### src/rtl/oflow_core_pkg.sv
`default_nettype none
// ============================================================================
//  Module      : oflow_core_pkg
//  Description : Shared types and default widths for the optical-flow core.
//                Provides the registration FSM state encoding and the default
//                values of PE_NUM, SET_LEN, REMAIN_BBOX_LEN and REG_TIMEOUT.
//  Revision    : 1.0  initial release
// ============================================================================
package oflow_core_pkg;

  localparam int c_PE_NUM_DEFAULT          = 24;
  localparam int c_SET_LEN_DEFAULT         = 8;
  localparam int c_REMAIN_BBOX_LEN_DEFAULT = 5;
  localparam int c_REG_TIMEOUT_DEFAULT     = 255;

  typedef enum logic [1:0] {
    idle_st    = 2'd0,
    wait_fe_st = 2'd1,
    reg_st     = 2'd2,
    done_st    = 2'd3
  } state_e;

endpackage
`default_nettype wire

### src/rtl/oflow_reg_watchdog.sv
`default_nettype none
// ============================================================================
//  Module      : oflow_reg_watchdog
//  Description : Stall watchdog for registration requests. Counts consecutive
//                stalled cycles and flags expiry on the REG_TIMEOUT-th one.
//  Ports       : clk      - rising-edge clock
//                reset_N  - asynchronous active-low reset
//                stall_i  - request valid but not accepted this cycle
//                expire_o - this is the REG_TIMEOUT-th consecutive stall
//  Revision    : 1.0  initial release
// ============================================================================
module oflow_reg_watchdog #(
  parameter int REG_TIMEOUT = 255
) (
  input  logic clk,
  input  logic reset_N,
  input  logic stall_i,
  output logic expire_o
);

  // The counter only has to hold 0..REG_TIMEOUT-1; expiry fires on the last.
  localparam int c_CNT_W = (REG_TIMEOUT > 1) ? $clog2(REG_TIMEOUT) : 1;

  logic [c_CNT_W-1:0] cnt_q, cnt_d;

  assign expire_o = stall_i && (cnt_q == c_CNT_W'(REG_TIMEOUT - 1));

  always_comb begin
    cnt_d = cnt_q + c_CNT_W'(1);
    if (!stall_i || expire_o) begin
      cnt_d = '0;
    end
  end

  always_ff @(posedge clk or negedge reset_N) begin
    if (!reset_N) begin
      cnt_q <= '0;
    end else begin
      cnt_q <= cnt_d;
    end
  end

endmodule
`default_nettype wire

### src/rtl/oflow_core_fsm_registration.sv
`default_nettype none
// ============================================================================
//  Module      : oflow_core_fsm_registration
//  Description : Sequences bbox registration requests for each set of a frame.
//                Waits for feature extraction of a set, issues one valid/ready
//                request per bbox, then pulses done_registration (and
//                done_frame on the last set).
//  Option      : OFLOW_REG_TIMEOUT_EN - adds a stall watchdog; when undefined
//                reg_timeout is constant 0 and stalls wait indefinitely.
//  Ports       : clk, reset_N (async, active low)
//                start_pe, num_of_sets, counter_of_remain_bboxes, done_fe,
//                reg_ready                                      - inputs
//                reg_valid, reg_bbox_idx, counter_set_registration,
//                done_registration, done_frame, busy, reg_timeout - outputs
//  Revision    : 1.0  initial release
// ============================================================================
module oflow_core_fsm_registration
  import oflow_core_pkg::*;
#(
  parameter int PE_NUM          = c_PE_NUM_DEFAULT,
  parameter int SET_LEN         = c_SET_LEN_DEFAULT,
  parameter int REMAIN_BBOX_LEN = c_REMAIN_BBOX_LEN_DEFAULT,
  parameter int REG_TIMEOUT     = c_REG_TIMEOUT_DEFAULT
) (
  input  logic                        clk,
  input  logic                        reset_N,
  input  logic                        start_pe,
  input  logic [SET_LEN-1:0]          num_of_sets,
  input  logic [REMAIN_BBOX_LEN-1:0]  counter_of_remain_bboxes,
  input  logic                        done_fe,
  input  logic                        reg_ready,
  output logic                        reg_valid,
  output logic [$clog2(PE_NUM)-1:0]   reg_bbox_idx,
  output logic [SET_LEN-1:0]          counter_set_registration,
  output logic                        done_registration,
  output logic                        done_frame,
  output logic                        busy,
  output logic                        reg_timeout
);

  localparam int c_IDX_W = $clog2(PE_NUM);
  localparam int c_ACT_W = $clog2(PE_NUM + 1);

  state_e               state_q, state_d;
  logic [SET_LEN-1:0]   nsets_q, nsets_d;
  logic [SET_LEN-1:0]   set_cnt_q, set_cnt_d;
  logic [c_IDX_W-1:0]   bbox_q, bbox_d;
  logic [c_ACT_W-1:0]   active_q, active_d;
  logic                 pending_q, pending_d;
  logic                 zero_frame_q, zero_frame_d;

  logic                 w_start_acc;
  logic                 w_last_set;
  logic                 w_expire;
  logic [c_ACT_W-1:0]   w_next_act;

  assign w_start_acc = (state_q == idle_st) && start_pe;
  assign w_last_set  = (set_cnt_q == nsets_q - SET_LEN'(1));

  // Only the last set uses the remaining-bbox count; it saturates at PE_NUM.
  always_comb begin
    w_next_act = c_ACT_W'(PE_NUM);
    if (w_last_set && (int'(counter_of_remain_bboxes) < PE_NUM)) begin
      w_next_act = c_ACT_W'(counter_of_remain_bboxes);
    end
  end

`ifdef OFLOW_REG_TIMEOUT_EN
  logic w_stall;
  logic timeout_q, timeout_d;

  assign w_stall = (state_q == reg_st) && !reg_ready;

  oflow_reg_watchdog #(
    .REG_TIMEOUT (REG_TIMEOUT)
  ) u_watchdog (
    .clk      (clk),
    .reset_N  (reset_N),
    .stall_i  (w_stall),
    .expire_o (w_expire)
  );

  // Sticky until the next accepted start_pe.
  always_comb begin
    timeout_d = timeout_q;
    if (w_start_acc) begin
      timeout_d = 1'b0;
    end else if (w_expire) begin
      timeout_d = 1'b1;
    end
  end

  always_ff @(posedge clk or negedge reset_N) begin
    if (!reset_N) begin
      timeout_q <= 1'b0;
    end else begin
      timeout_q <= timeout_d;
    end
  end

  assign reg_timeout = timeout_q;
`else
  assign w_expire    = 1'b0;
  // Always 0 in this build (REG_TIMEOUT is a non-negative cycle count).
  assign reg_timeout = (REG_TIMEOUT < 0);
`endif

  always_comb begin
    state_d      = state_q;
    nsets_d      = nsets_q;
    set_cnt_d    = set_cnt_q;
    bbox_d       = bbox_q;
    active_d     = active_q;
    zero_frame_d = 1'b0;
    // done_fe is remembered in any busy state, so a pulse that arrives while
    // a previous set is still registering (or in done_st) is not lost.
    pending_d    = pending_q | (done_fe && (state_q != idle_st));

    unique case (state_q)
      idle_st: begin
        if (start_pe) begin
          nsets_d   = num_of_sets;
          set_cnt_d = '0;
          bbox_d    = '0;
          active_d  = '0;
          pending_d = 1'b0;
          if (num_of_sets == '0) begin
            zero_frame_d = 1'b1;
          end else begin
            state_d = wait_fe_st;
          end
        end
      end
      wait_fe_st: begin
        if (done_fe || pending_q) begin
          // The done_fe event is consumed here, whichever state follows.
          pending_d = 1'b0;
          active_d  = w_next_act;
          state_d   = (w_next_act == '0) ? done_st : reg_st;
        end
      end
      reg_st: begin
        if (w_expire) begin
          state_d = done_st;
        end else if (reg_ready) begin
          if (c_ACT_W'(bbox_q) == active_q - c_ACT_W'(1)) begin
            state_d = done_st;
          end else begin
            bbox_d = bbox_q + c_IDX_W'(1);
          end
        end
      end
      done_st: begin
        set_cnt_d = set_cnt_q + SET_LEN'(1);
        bbox_d    = '0;
        state_d   = w_last_set ? idle_st : wait_fe_st;
      end
      default: begin
        state_d = idle_st;
      end
    endcase
  end

  always_ff @(posedge clk or negedge reset_N) begin
    if (!reset_N) begin
      state_q      <= idle_st;
      nsets_q      <= '0;
      set_cnt_q    <= '0;
      bbox_q       <= '0;
      active_q     <= '0;
      pending_q    <= 1'b0;
      zero_frame_q <= 1'b0;
    end else begin
      state_q      <= state_d;
      nsets_q      <= nsets_d;
      set_cnt_q    <= set_cnt_d;
      bbox_q       <= bbox_d;
      active_q     <= active_d;
      pending_q    <= pending_d;
      zero_frame_q <= zero_frame_d;
    end
  end

  assign reg_valid                = (state_q == reg_st);
  assign reg_bbox_idx             = bbox_q;
  assign counter_set_registration = set_cnt_q;
  assign done_registration        = (state_q == done_st);
  assign done_frame               = ((state_q == done_st) && w_last_set) || zero_frame_q;
  assign busy                     = (state_q != idle_st);

endmodule
`default_nettype wire

### config.mk
export PLATFORM = asap7
export DESIGN_NAME = oflow_core_fsm_registration
export DESIGN_NICKNAME = d
export VERILOG_FILES = /design/src/rtl/oflow_core_pkg.sv /design/src/rtl/oflow_reg_watchdog.sv /design/src/rtl/oflow_core_fsm_registration.sv
export SDC_FILE = /design/constraint.sdc
export NUM_CORES = 1
export LEC_CHECK = 0
export ABC_CLOCK_PERIOD_IN_PS = 480
export BUFFER_PORTS_ARGS = -buffer_cell BUFx2_ASAP7_75t_R
export CORE_ASPECT_RATIO = 0.7
export CORE_MARGIN = 2
export CORE_UTILIZATION = 40
export CORNER = BC
export DETAILED_ROUTE_END_ITERATION = 10
export PLACE_DENSITY = 0.72
export SYNTH_ARGS = -nofsm -noshare
export SYNTH_HDL_FRONTEND = slang
export SYNTH_SLANG_ARGS = --single-unit
### constraint.sdc
# times in ps, capacitances in fF
create_clock -name clk -period 480 [get_ports clk]
set_input_delay 0 -clock clk [delete_from_list [all_inputs] [get_ports clk]]
set_output_delay 0 -clock clk [all_outputs]
set_load 1 [all_outputs]
## Word level (Yosys, flattened, before mapping)

Cells that the tools add are included.

- Register bits: 30
- Logic and storage cells: 64

- Bitwise gates (word level): 1
- Muxes and demuxes: 23
- Reductions and logical operators: 17
- Order comparisons: 1
- Equal/unequal tests: 11
- Add/sub/neg operators: 4

Operator list:

| operator | number |
|---|---|
| $mux 5 | 5 |
| $pmux 8 s2 | 1 |
| $pmux 5 s3 | 1 |
| $mux 2 | 5 |
| $ne 2x2->1 const B | 5 |
| $pmux 5 s2 | 1 |
| $add 8x1->8 const B | 1 |
| $eq 8x8->1 | 1 |
| $logic_not 8->1 | 1 |
| $mux 8 | 1 |
| $pmux 2 s4 | 1 |
| $sub 8x1->8 const B | 1 |
| $mux 1 | 7 |
| $reduce_bool 2->1 | 3 |
| $add 5x1->5 const B | 1 |
| $eq 5x5->1 | 1 |
| $logic_not 5->1 | 1 |
| $lt 5x5->1 const B | 1 |
| $reduce_and 5->1 | 1 |
| $sub 5x1->5 const B | 1 |
| $eq 2x2->1 const B | 2 |
| $reduce_and 2->1 | 2 |
| $reduce_and 4->1 | 1 |
| $logic_and 1x1->1 | 3 |
| other kinds (8) | 9 |

## Logic depth before layout (Yosys ltp)

Gate-level depths: netlist (run 1).

- Word-level depth: 8
- Mapped depth: 8

## Worst setup path before layout (run 1)

Ideal clock, no wire load.

- Path type: flip-flop to flip-flop
- Start point: register state_q[1]
- End point: register bbox_q[1] (netlist: reg_bbox_idx[1])
- Setup slack: 266.9 ps
- Data required time: 465.3 ps
- Data arrival time: 198.3 ps
- Stages on the path, launching flop included: 8
- Path buffers: 2
- Setup time: 14.7 ps
- Cells stage by stage: DFFASRHQNx1 BUFx3 INVx1 NAND2x1 OA31x2 BUFx3 AND4x1 AO21x1

- Word-level cells in the longest chain between the ends: 3
- Elaborated cells on any way between the ends: 9
- Those cells by class: eq/ne: 5; mux: 1; reduce/logical: 3

Ends and longest elaborated chain:

| element | RTL line | source |
|---|---|---|
| start: declaration | oflow_core_fsm_registration.sv:44 | `state_e state_q, state_d;` |
| start signal: assignment | oflow_core_fsm_registration.sv:166 | `state_q <= idle_st;` |
| start signal: assignment | oflow_core_fsm_registration.sv:174 | `state_q <= state_d;` |
| $eq 2x2->1 or $logic_not 2->1 (tied branches) | oflow_core_fsm_registration.sv:119 | `unique case (state_q)` |
| $ne 2x2->1 (no line) or $reduce_bool 3->1 (tied branches) | - |  |
| $reduce_and 4->1 (no line) | - |  |
| end signal: assignment | oflow_core_fsm_registration.sv:177 | `bbox_q <= bbox_d;` |
| end: declaration | oflow_core_fsm_registration.sv:47 | `logic [c_IDX_W-1:0] bbox_q, bbox_d;` |

Parallel ways exist; a longest one is shown, timed or not.
A chain may end at the register's enable or synchronous reset.

## Worst setup path after layout (run 1)

- Start point: register state_q[1]
- End point: register state_q[0]

- Word-level cells in the longest chain between the ends: 3
- Elaborated cells on any way between the ends: 11
- Those cells by class: eq/ne: 8; mux: 1; reduce/logical: 2

Ends and longest elaborated chain:

| element | RTL line |
|---|---|
| $eq 2x1->1 (tied with other cells) | oflow_core_fsm_registration.sv:119 |
| $ne 2x2->1 (no line) or $ne 2x1->1 (tied branches) | - |
| $reduce_and 5->1 (no line) | - |

Parallel ways exist; a longest one is shown, timed or not.

==> out/summary.txt, run 1 <==
total clock sinks: 30
Mapped Cells: 218
RSZ-0062 raised after global routing: no
critical path endpoint category: flop
status: completed
initial core utilization: 41.5%
Yosys reg bits: 30
num rows: 26
vias post-DR: 2377
area of the multi-input gates: 16.5 sq um
FF+latch area: 11.4 sq um
post-route cell area: 38.3 sq um
postcts setup bufs: 0
CP Data Arrival Time: 303 ps
warnings from Yosys: 1
number of global-route vias before repair: 2225
DRT iter0 DRCs: 54
Routed wire per std cell: 1.71 um
share of post-route cells with drive strength above 1: 39.0%
Final setup viols: 0
Die Y: 11.2 um
M2 WL: 265 um
dominant synthesized flop cell: DFFASRHQNx1
Crit Path Class: flop to flop
GPL Wtd Cong: 0.574
DR WL M3: 289 um
CP Max Fanout: 26
largest net degree at the start of global routing: 31
required time worst endpoint: 504 ps
Post-CTS Hold Fix Bufs: 41
P_leak: 19.2 nW
Tcrit/Tclk final: 58.2%
count of pins over their slew limit: 0
DRC errors left: 0
Mapped Area: 29.9 sq um
Reg clk slew, reported paths: 21 ps
# nets final: 340
Post-Route Setup TNS: 0 ps
CTS tree: done
count of different cell masters after synthesis: 33
Fin Hold WS: 3.13 ps
nature of the critical path startpoint: flop
CTS Buf Count: 5
Layout area overhead: 28.2%
diode count: 0
FILL cells: 408
die area: 161 sq um
Clock Skew: 3.57 ps
first-pass GRT wire length: 1.04 mm
drt pass-1 iters: 4
Post-CTS Resized: 0
M4 routed WL: 55 um
Slew HR: 44.1%
Seq/Total Area, Yosys: 38.1%
total gr overflow: 0
pwr dens: 14000 nW/um^2
HP Class: primary input to flop
Total Routed Length: 640 um
Fin. Hold Viols: 0
Clock Latency Late Sink: 38 ps
post-DR vias/cell: 6.34
fraction of registers with async set/reset: 100%
Root Buffer: BUFx2
Period minus WS final: 279 ps
core area: 72.0 sq um
largest buffer count on any clock path: 2
IO Pins: 36
GRT Overall Usage: 4.93%
placed instance area: 34.4 sq um
H-tree levels: 2
post-route ant nets: 0
Avg Cell Area, Syn: 0.137 sq um
IO Port Bufs: 34
FMAX: 3580 MHz
Worst-Margin Slew: 179 ps
die width: 14.3 um
IR Drop Worst-Case VDD: 3.15 mV
max cap viols: 0
Detail Placement HPWL: 480 um
-- registers in the layout, summed over array words and instances, names as in the netlist --
name / flops
active_q: 5
counter_set_registration: 8
nsets_q: 8
pending_q: 1
reg_bbox_idx: 5
state_q: 2
zero_frame_q: 1
-- cell usage after synthesis (all sizes together) (2+ instances only) --
cell        n  share of area, %
AND2        7               2.1
AND3        9               2.6
AND4        5               1.7
AO21       23               6.7
AO32        2              0.78
AOI21       7               2.7
BUF         8               2.5
DFFASRHQN  30                38
INV        25               3.7
NAND2       9               2.8
NAND3       3               1.6
NOR2       24               7.0
NOR3        2               1.1
OA21        8               2.7
OA211       2              0.78
OAI21       9               3.5
OR2         5               1.5
OR3         4               1.2
OR4         8               2.7
OR5         5               2.0
XNOR2      11               6.0
XOR2        6               3.2
-- final timing paths --
check                                                 start                          end  slack (ps)  cells past startpoint
worst max-delay path                             state_q[1]                   state_q[0]         201                      5
worst min-delay path            counter_of_remain_bboxes[4]                  active_q[4]           3                      5
worst max register to register                   state_q[1]                   state_q[0]         201                      5
worst min register to register  counter_set_registration[5]  counter_set_registration[5]          47                      1
max in group asynchronous                           reset_N                   nsets_q[7]         443                      4
min in group asynchronous                           reset_N                  active_q[3]           9                      4
-- per-layer routing --
| layer | vias to the layer above | part of all wire (%) | global-route usage, % |
|---|---|---|---|
| M1 | 918 | - | - |
| M2 | 1304 | 41 | 11.0 |
| M3 | 125 | 45 | 9.41 |
| M4 | 30 | 8.6 | 1.78 |
| M5 | 0 | 4.7 | 1.81 |
| M6 | 0 | 0 | 0 |
| M7 | - | 0 | 0 |
-- critical path, stage by stage, from the launching register on --
cell	delay, ps
DFFASRHQNx1	72
AND3x1	90
OR2x2	43
OA21x2	19
OA211x2	19
AO32x1	18
-- layout make-up --
type                    count  area share (%)
multi-input cells         153            43.2
repair buffers             76            14.5
clock buffers               8            2.21
well taps                  52            3.96
flip-flops and latches     30            29.7
tie cells                  31            3.54
inverters                  25            2.90
-- power by group --
part / total [mW] / switching, mW / internal [mW]
clock network: 0.0730 / 0.0330 / 0.0399
logic: 0.301 / 0.141 / 0.160
registers: 0.162 / 0.0489 / 0.113
total: 0.536 / 0.223 / 0.313
-- cell families (layout without fill, tap and decap cells) --
logic type | after synthesis | count (layout) | share of synthesized area [%]
AND/OR/NAND/NOR | 82 | 82 | 27.2
AO/OA/AOI/OAI | 54 | 54 | 18.9
buffers and inverters | 33 | 109 | 6.25
flip-flops | 30 | 30 | 38.1
XOR/XNOR | 17 | 17 | 9.18
other | 2 | 31 | 0.293
-- per-stage QoR --
step	setup slack, ps	util (%)	total power, mW	instances
after floorplan	267	-	0.411	247
after global placement	205	47.7	0.439	325
after detailed placement	202	47.7	0.442	325
after CTS	198	53.0	0.537	374
after global routing	194	53.1	0.557	375
final	201	53.1	0.536	375
-- cell usage in the layout, fill, tap and decap left out, types with 2 or more instances in the layout --
| master | netlist | routed |
|---|---|---|
| NOR3x1 | 2 | 2 |
| AO32x1 | 2 | 2 |
| AO21x1 | 23 | 23 |
| OA21x2 | 8 | 8 |
| OAI21x1 | 9 | 9 |
| OA211x2 | 2 | 2 |
| OR5x1 | 5 | 5 |
| TIEHIx1 | 1 | 30 |
| AND4x1 | 5 | 5 |
| BUFx2 | 4 | 82 |
| AND2x2 | 7 | 7 |
| NAND2x1 | 8 | 8 |
| NOR2x1 | 24 | 24 |
| OR3x1 | 4 | 4 |
| AND3x1 | 9 | 9 |
| INVx1 | 24 | 24 |
| OR4x1 | 8 | 8 |
| AOI21x1 | 7 | 7 |
| XNOR2x2 | 10 | 10 |
| NAND3x1 | 3 | 3 |
| OR2x2 | 5 | 5 |
| DFFASRHQNx1 | 30 | 30 |
| XOR2x2 | 6 | 6 |
(Power assumes the default switching activity.)
==> run 2: changes to the inputs <==
--- a/config.mk
+++ b/config.mk
@@ -5,14 +5,14 @@
 export SDC_FILE = /design/constraint.sdc
 export NUM_CORES = 1
 export LEC_CHECK = 0
-export ABC_CLOCK_PERIOD_IN_PS = 480
+export ABC_CLOCK_PERIOD_IN_PS = 246
 export BUFFER_PORTS_ARGS = -buffer_cell BUFx2_ASAP7_75t_R
 export CORE_ASPECT_RATIO = 0.7
 export CORE_MARGIN = 2
 export CORE_UTILIZATION = 40
 export CORNER = BC
 export DETAILED_ROUTE_END_ITERATION = 10
-export PLACE_DENSITY = 0.72
+export PLACE_DENSITY = 0.74
 export SYNTH_ARGS = -nofsm -noshare
 export SYNTH_HDL_FRONTEND = slang
 export SYNTH_SLANG_ARGS = --single-unit
==> constraint.sdc (replaced) <==
# times in ps, capacitances in fF
create_clock -name clk -period 246 [get_ports clk]
set_input_delay 0 -clock clk [delete_from_list [all_inputs] [get_ports clk]]
set_output_delay 0 -clock clk [all_outputs]
set_load 1 [all_outputs]
==> run 2 against run 1 <==
Effect of this change: largest power group unchanged; sequential share of layout area is essentially flat; largest cell class unchanged; die area is the same; clock skew shrank 0.93 ps; register-to-register slack lost 180 ps.
==> out/summary.txt, run 2 (synthesis results as in run 1) <==
status: completed
first-pass GRT wire length: 1.04 mm (-0.29%)
IO Port Bufs: 34 (unchanged)
M2 WL: 258 um (-2.6%)
required time worst endpoint: 246 ps (-258 ps)
Total Routed Length: 618 um (-3.4%)
CTS tree: done
post-route ant nets: 0 (unchanged)
total gr overflow: 0 (unchanged)
CP Max Fanout: 5 (-81%)
Setup WS pre-CTS: 26.2 ps (-176 ps)
IR Drop Worst-Case VDD: 7.22 mV (+130%)
M4 routed WL: 58 um (+5.5%)
CP Data Arrival Time: 236 ps (-66 ps)
total clock sinks: 30 (unchanged)
post-DR vias/cell: 6.30 (-0.63%)
largest buffer count on any clock path: 2 (unchanged)
num rows: 26 (unchanged)
Fin Hold WS: 2.45 ps (-0.677 ps)
GPL Wtd Cong: 0.583 (+1.7%)
core area: 72.0 sq um (unchanged)
Slew HR: 64.9% (+21 points)
Layout area overhead: 28.3% (about the same)
FMAX: 4230 MHz
drt pass-1 iters: 4 (unchanged)
Final Worst Setup Slack: 9.51 ps (-191 ps)
largest net degree at the start of global routing: 31 (unchanged)
Detail Placement HPWL: 470 um (-1.9%)
# nets final: 344 (+1.2%)
count of pins over their slew limit: 0 (unchanged)
Reg clk slew, reported paths: 20 ps (about the same)
IO Pins: 36 (unchanged)
pwr dens: 26400 nW/um^2 (+88%)
Pint: 0.578 mW (+84%)
Tcrit/Tclk final: 96.1%
RSZ-0062 raised after global routing: no
die area: 161 sq um (unchanged)
Final setup viols: 0 (unchanged)
nature of the critical path startpoint: flop
Sequential Power Share: 31.2% (+1.0 points)
commonest non-fill, non-tap cells in the layout: BUFx2, DFFASRHQNx1, TIEHIx1, INVx1, NOR2x1
Core Util, Final: 53.2% (about the same)
share of post-route cells with drive strength above 1: 39.6% (+0.56 points)
Post-Route Setup TNS: 0 ps (unchanged)
Fin. Hold Viols: 0 (unchanged)
Worst-Margin Slew: 112 ps (-66.7 ps)
Net Sw Power: 0.433 mW (+94%)
number of global-route vias before repair: 2232 (+0.31%)
Crit Path Class: flop to primary output
GRT Overall Usage: 4.87% (-0.059 points)
Die Y: 11.2 um (unchanged)
Clock Skew: 2.63 ps (-0.933 ps)
Inst Count DP: 330 (+1.5%)
H-tree levels: 2 (unchanged)
Period minus WS final: 236 ps
Clock Latency Late Sink: 36 ps (-2 ps)
DRC errors left: 0 (unchanged)
initial core utilization: 41.5% (unchanged)
Root Buffer: BUFx2
clock power share: 9.7% (-3.9 points)
vias post-DR: 2381 (+0.17%)
max cap viols: 0 (unchanged)
combinational share of power: 59.1% (+2.9 points)
DRT iter0 DRCs: 86 (+59%)
HP Class: primary input to flop
DR WL M3: 277 um (-4.2%)
die width: 14.3 um (unchanged)
switch share: 42.8% (+1.3 points)
most common cell after layout, fill and taps aside: BUFx2
fin cells: 378 (+0.80%)
FILL cells: 406 (-0.49%)
critical path endpoint category: primary output
diode count: 0 (unchanged)
P_leak: 19.4 nW (+0.96%)
CTS Buf Count: 5 (unchanged)
Routed wire per std cell: 1.63 um (-4.2%)
run 2: path summary, 6_finish.rpt:
kind	startpoint	end	slack, ps	cells past startpoint
max in group asynchronous	reset_N	counter_set_registration[3]	207	4
hold / removal	counter_of_remain_bboxes[2]	active_q[2]	2	5
setup reg to reg	state_q[1]	state_q[0]	22	6
hold reg to reg	reg_bbox_idx[0]	reg_bbox_idx[0]	46	1
setup / recovery	nsets_q[3]	done_frame	10	6
min in group asynchronous	reset_N	reg_bbox_idx[0]	7	4
run 2: timing repair:
item / 4_1_cts / 5_1_grt
gates resized for setup: 0 / 0
hold buffers: 40 / 1
endpoints found under the hold margin: 46 / 2
setup buffers: 0 / 0
run 2: worst max-delay path, cell delays in order, from the launching register on:
cell and delay (ps):
DFFASRHQNx1 61, AND5x2 38, AO21x1 20, AOI21x1 10, OR4x1 37, OAI21x1 15, BUFx2 16
run 2: stage by stage:
step | cell area (sq um) | power [mW]
3_3_place_gp | 34.8 | 0.865
4_1_cts | 38.2 | 1.01
3_5_place_dp | 34.8 | 0.871
2_1_floorplan | 31.1 | 0.801
6_report | 38.3 | 1.01
5_1_grt | 38.3 | 1.05
run 2: cell type report:
cell class	instances	area, sq um	share of cell area (%)
multi-input cells	153	16.5	43.2
flip-flops and latches	30	11.4	29.7
repair buffers	80	5.90	15.4
well taps	52	1.52	3.96
tie cells	31	1.36	3.54
inverters	25	1.11	2.89
clock buffers	7	0.510	1.33
run 2: power by group through the flow:
| stage | clock network, mW | registers, mW | logic [mW] |
|---|---|---|---|
| after floorplan | 0 | 0.293 | 0.508 |
| after global placement | 0 | 0.317 | 0.548 |
| after detailed placement | 0 | 0.320 | 0.552 |
| after CTS | 0.100 | 0.315 | 0.597 |
| after global routing | 0.104 | 0.321 | 0.624 |
| final | 0.0982 | 0.315 | 0.598 |
run 2: routing by layer:
metal / up-vias / part of all wire (%) / global-route usage (%)
M5: 0 / 3.9 / 1.55
M7: - / 0 / 0
M2: 1305 / 42 / 11.6
M3: 123 / 45 / 8.76
M6: 0 / 0 / 0
M4: 27 / 9.4 / 1.82
M1: 926 / - / -
==> run 3: changes to the inputs <==
==> constraint.sdc (replaced) <==
# times in ps, capacitances in fF
create_clock -name clk -period 246 [get_ports clk]
set_input_delay 12.3 -clock clk [delete_from_list [all_inputs] [get_ports clk]]
set_output_delay 12.3 -clock clk [all_outputs]
set_load 1 [all_outputs]
==> run 3 against run 2 <==
Effect of this change: clock skew is 0.16 ps higher; die area stayed put; power down 0.39%; via count fell by 2.7%; first-iteration DRC count unchanged; design area fell by 1.6%; wire length shrank 0.97%; critical path type unchanged; critical endpoint unchanged; largest power group unchanged; highest routed layer unchanged.
==> out/summary.txt, run 3 (synthesis results as in run 1) <==
core area: 72.0 sq um (unchanged)
HP Class: primary input to asynchronous set/reset pin
GRT Overall Usage: 4.72% (-0.15 points)
Clock Skew: 2.79 ps (+0.159 ps)
IO Port Bufs: 34 (unchanged)
Clock Latency Late Sink: 36 ps (about the same)
total clock sinks: 30 (unchanged)
num rows: 26 (unchanged)
count of pins over their slew limit: 0 (unchanged)
initial core utilization: 41.5% (unchanged)
Tcrit/Tclk final: 97.9% (+1.8 points)
post-DR vias/cell: 6.29 (about the same)
Final Worst Setup Slack: 5.09 ps (-4.42 ps)
FMAX: 4150 MHz (-1.8%)
drt pass-1 iters: 3 (-1)
CP cell instances: BUFx3, AND4x1, XNOR2x2, OR4x1, OAI21x1, BUFx2
Final setup viols: 0 (unchanged)
vias post-DR: 2316 (-2.7%)
Slew HR: 68.2% (+3.3 points)
largest net degree at the start of global routing: 31 (unchanged)
first-pass GRT wire length: 998 um (-3.8%)
max cap viols: 0 (unchanged)
Core Util, Final: 52.3% (-0.85 points)
H-tree levels: 2 (unchanged)
diode count: 0 (unchanged)
Die Y: 11.2 um (unchanged)
Post-CTS Resized: 0 (unchanged)
share of post-route cells with drive strength above 1: 37.7% (-1.9 points)
CP max stage delay: 60 ps (-2 ps)
IR Drop Worst-Case VDD: 6.48 mV (-10%)
total gr overflow: 0 (unchanged)
Total Routed Length: 612 um (-0.97%)
CTS Buf Count: 5 (unchanged)
Fin. Hold Viols: 0 (unchanged)
placed instance area: 34.8 sq um (unchanged)
Crit Path Class: flop to primary output
Reg clk slew, reported paths: 20 ps (about the same)
CP Data Arrival Time: 229 ps (-8 ps)
status: completed
Layout area overhead: 26.2%
DRC errors left: 0 (unchanged)
# nets final: 334 (-2.9%)
pwr dens: 26700 nW/um^2 (+1.2%)
most common cell after layout, fill and taps aside: BUFx2
nature of the critical path startpoint: flop
number of global-route vias before repair: 2130 (-4.6%)
Period minus WS final: 241 ps (+4.42 ps)
die width: 14.3 um (unchanged)
critical path endpoint category: primary output
DRT iter0 DRCs: 86 (unchanged)
Root Buffer: BUFx2
GPL Wtd Cong: 0.583 (unchanged)
IO Pins: 36 (unchanged)
Fin Hold WS: 1.21 ps (-1.25 ps)
CP Max Fanout: 5 (unchanged)
largest buffer count on any clock path: 2 (unchanged)
Setup WS pre-CTS: 26.2 ps (unchanged)
commonest non-fill, non-tap cells in the layout: BUFx2, DFFASRHQNx1, TIEHIx1, INVx1, NOR2x1
P_leak: 19.4 nW (-0.11%)
Detail Placement HPWL: 470 um (unchanged)
required time worst endpoint: 234 ps (-12 ps)
die area: 161 sq um (unchanged)
Worst-Margin Slew: 102 ps (-10.5 ps)
post-route ant nets: 0 (unchanged)
slowest cell on the critical path: DFFASRHQNx1
Routed wire per std cell: 1.66 um (+1.7%)
CTS tree: done
post-route cell area: 37.7 sq um (-1.6%)
Post-Route Setup TNS: 0 ps (unchanged)
==> run 3: critical path, delay by kind of cell (launching register included) <==
family,cells,cell delay (ps)
AND/OR/NAND/NOR,2,57
XOR/XNOR,1,27
flip-flops,1,60
buffers and inverters,2,35
AO/OA/AOI/OAI,1,12
==> run 3: power breakdown <==
group	internal, mW	switching, mW	leakage [nW]
sequential	0.221	0.0870	3.21
clock	0.0377	0.0601	0.304
combinational	0.317	0.284	15.9
total	0.576	0.431	19.4
==> run 3: final cells by class <==
type	instances	area, sq um
tap	52	1.52
multi-input combinational	153	16.5
timing repair buffer	70	5.29
clock buffer	7	0.510
sequential	30	11.4
inverter	25	1.11
fill	396	34.3
tie	31	1.36
==> run 3: worst paths after layout <==
path                                          endpoint            start  slack [ps]  depth (start not counted)
setup / recovery                            done_frame       nsets_q[3]           5                          6
hold reg to reg                        reg_bbox_idx[0]  reg_bbox_idx[0]          47                          1
min in group clk                             pending_q          done_fe           2                          3
setup reg to reg                            state_q[0]       nsets_q[3]          16                          7
max in group asynchronous  counter_set_registration[3]          reset_N         223                          2
hold / removal                         reg_bbox_idx[1]          reset_N           1                          2
==> run 3: timing repair <==
action | CTS | global route
pin swaps | 2 | 4
endpoints found under the hold margin | 44 | 2
gates cloned | 0 | 0
hold buffers | 21 | 2
setup endpoints to repair | 1 | 1
setup buffers | 1 | 7
==> run 3: layer usage <==
| layer | track usage [%] | up-vias | wire length [um] |
|---|---|---|---|
| M6 | 0 | 0 | 0 |
| M3 | 8.11 | 109 | 267 |
| M5 | 1.60 | 0 | 29 |
| M7 | 0 | - | 0 |
| M2 | 11.6 | 1275 | 263 |
| M4 | 1.80 | 27 | 51 |
| M1 | - | 905 | - |
==> run 3: metrics by stage <==
| step | instances | total power, mW |
|---|---|---|
| 2_1_floorplan | 247 | 0.801 |
| 3_3_place_gp | 330 | 0.865 |
| 3_5_place_dp | 330 | 0.871 |
| 4_1_cts | 359 | 0.980 |
| 5_1_grt | 368 | 1.05 |
| 6_report | 368 | 1.01 |
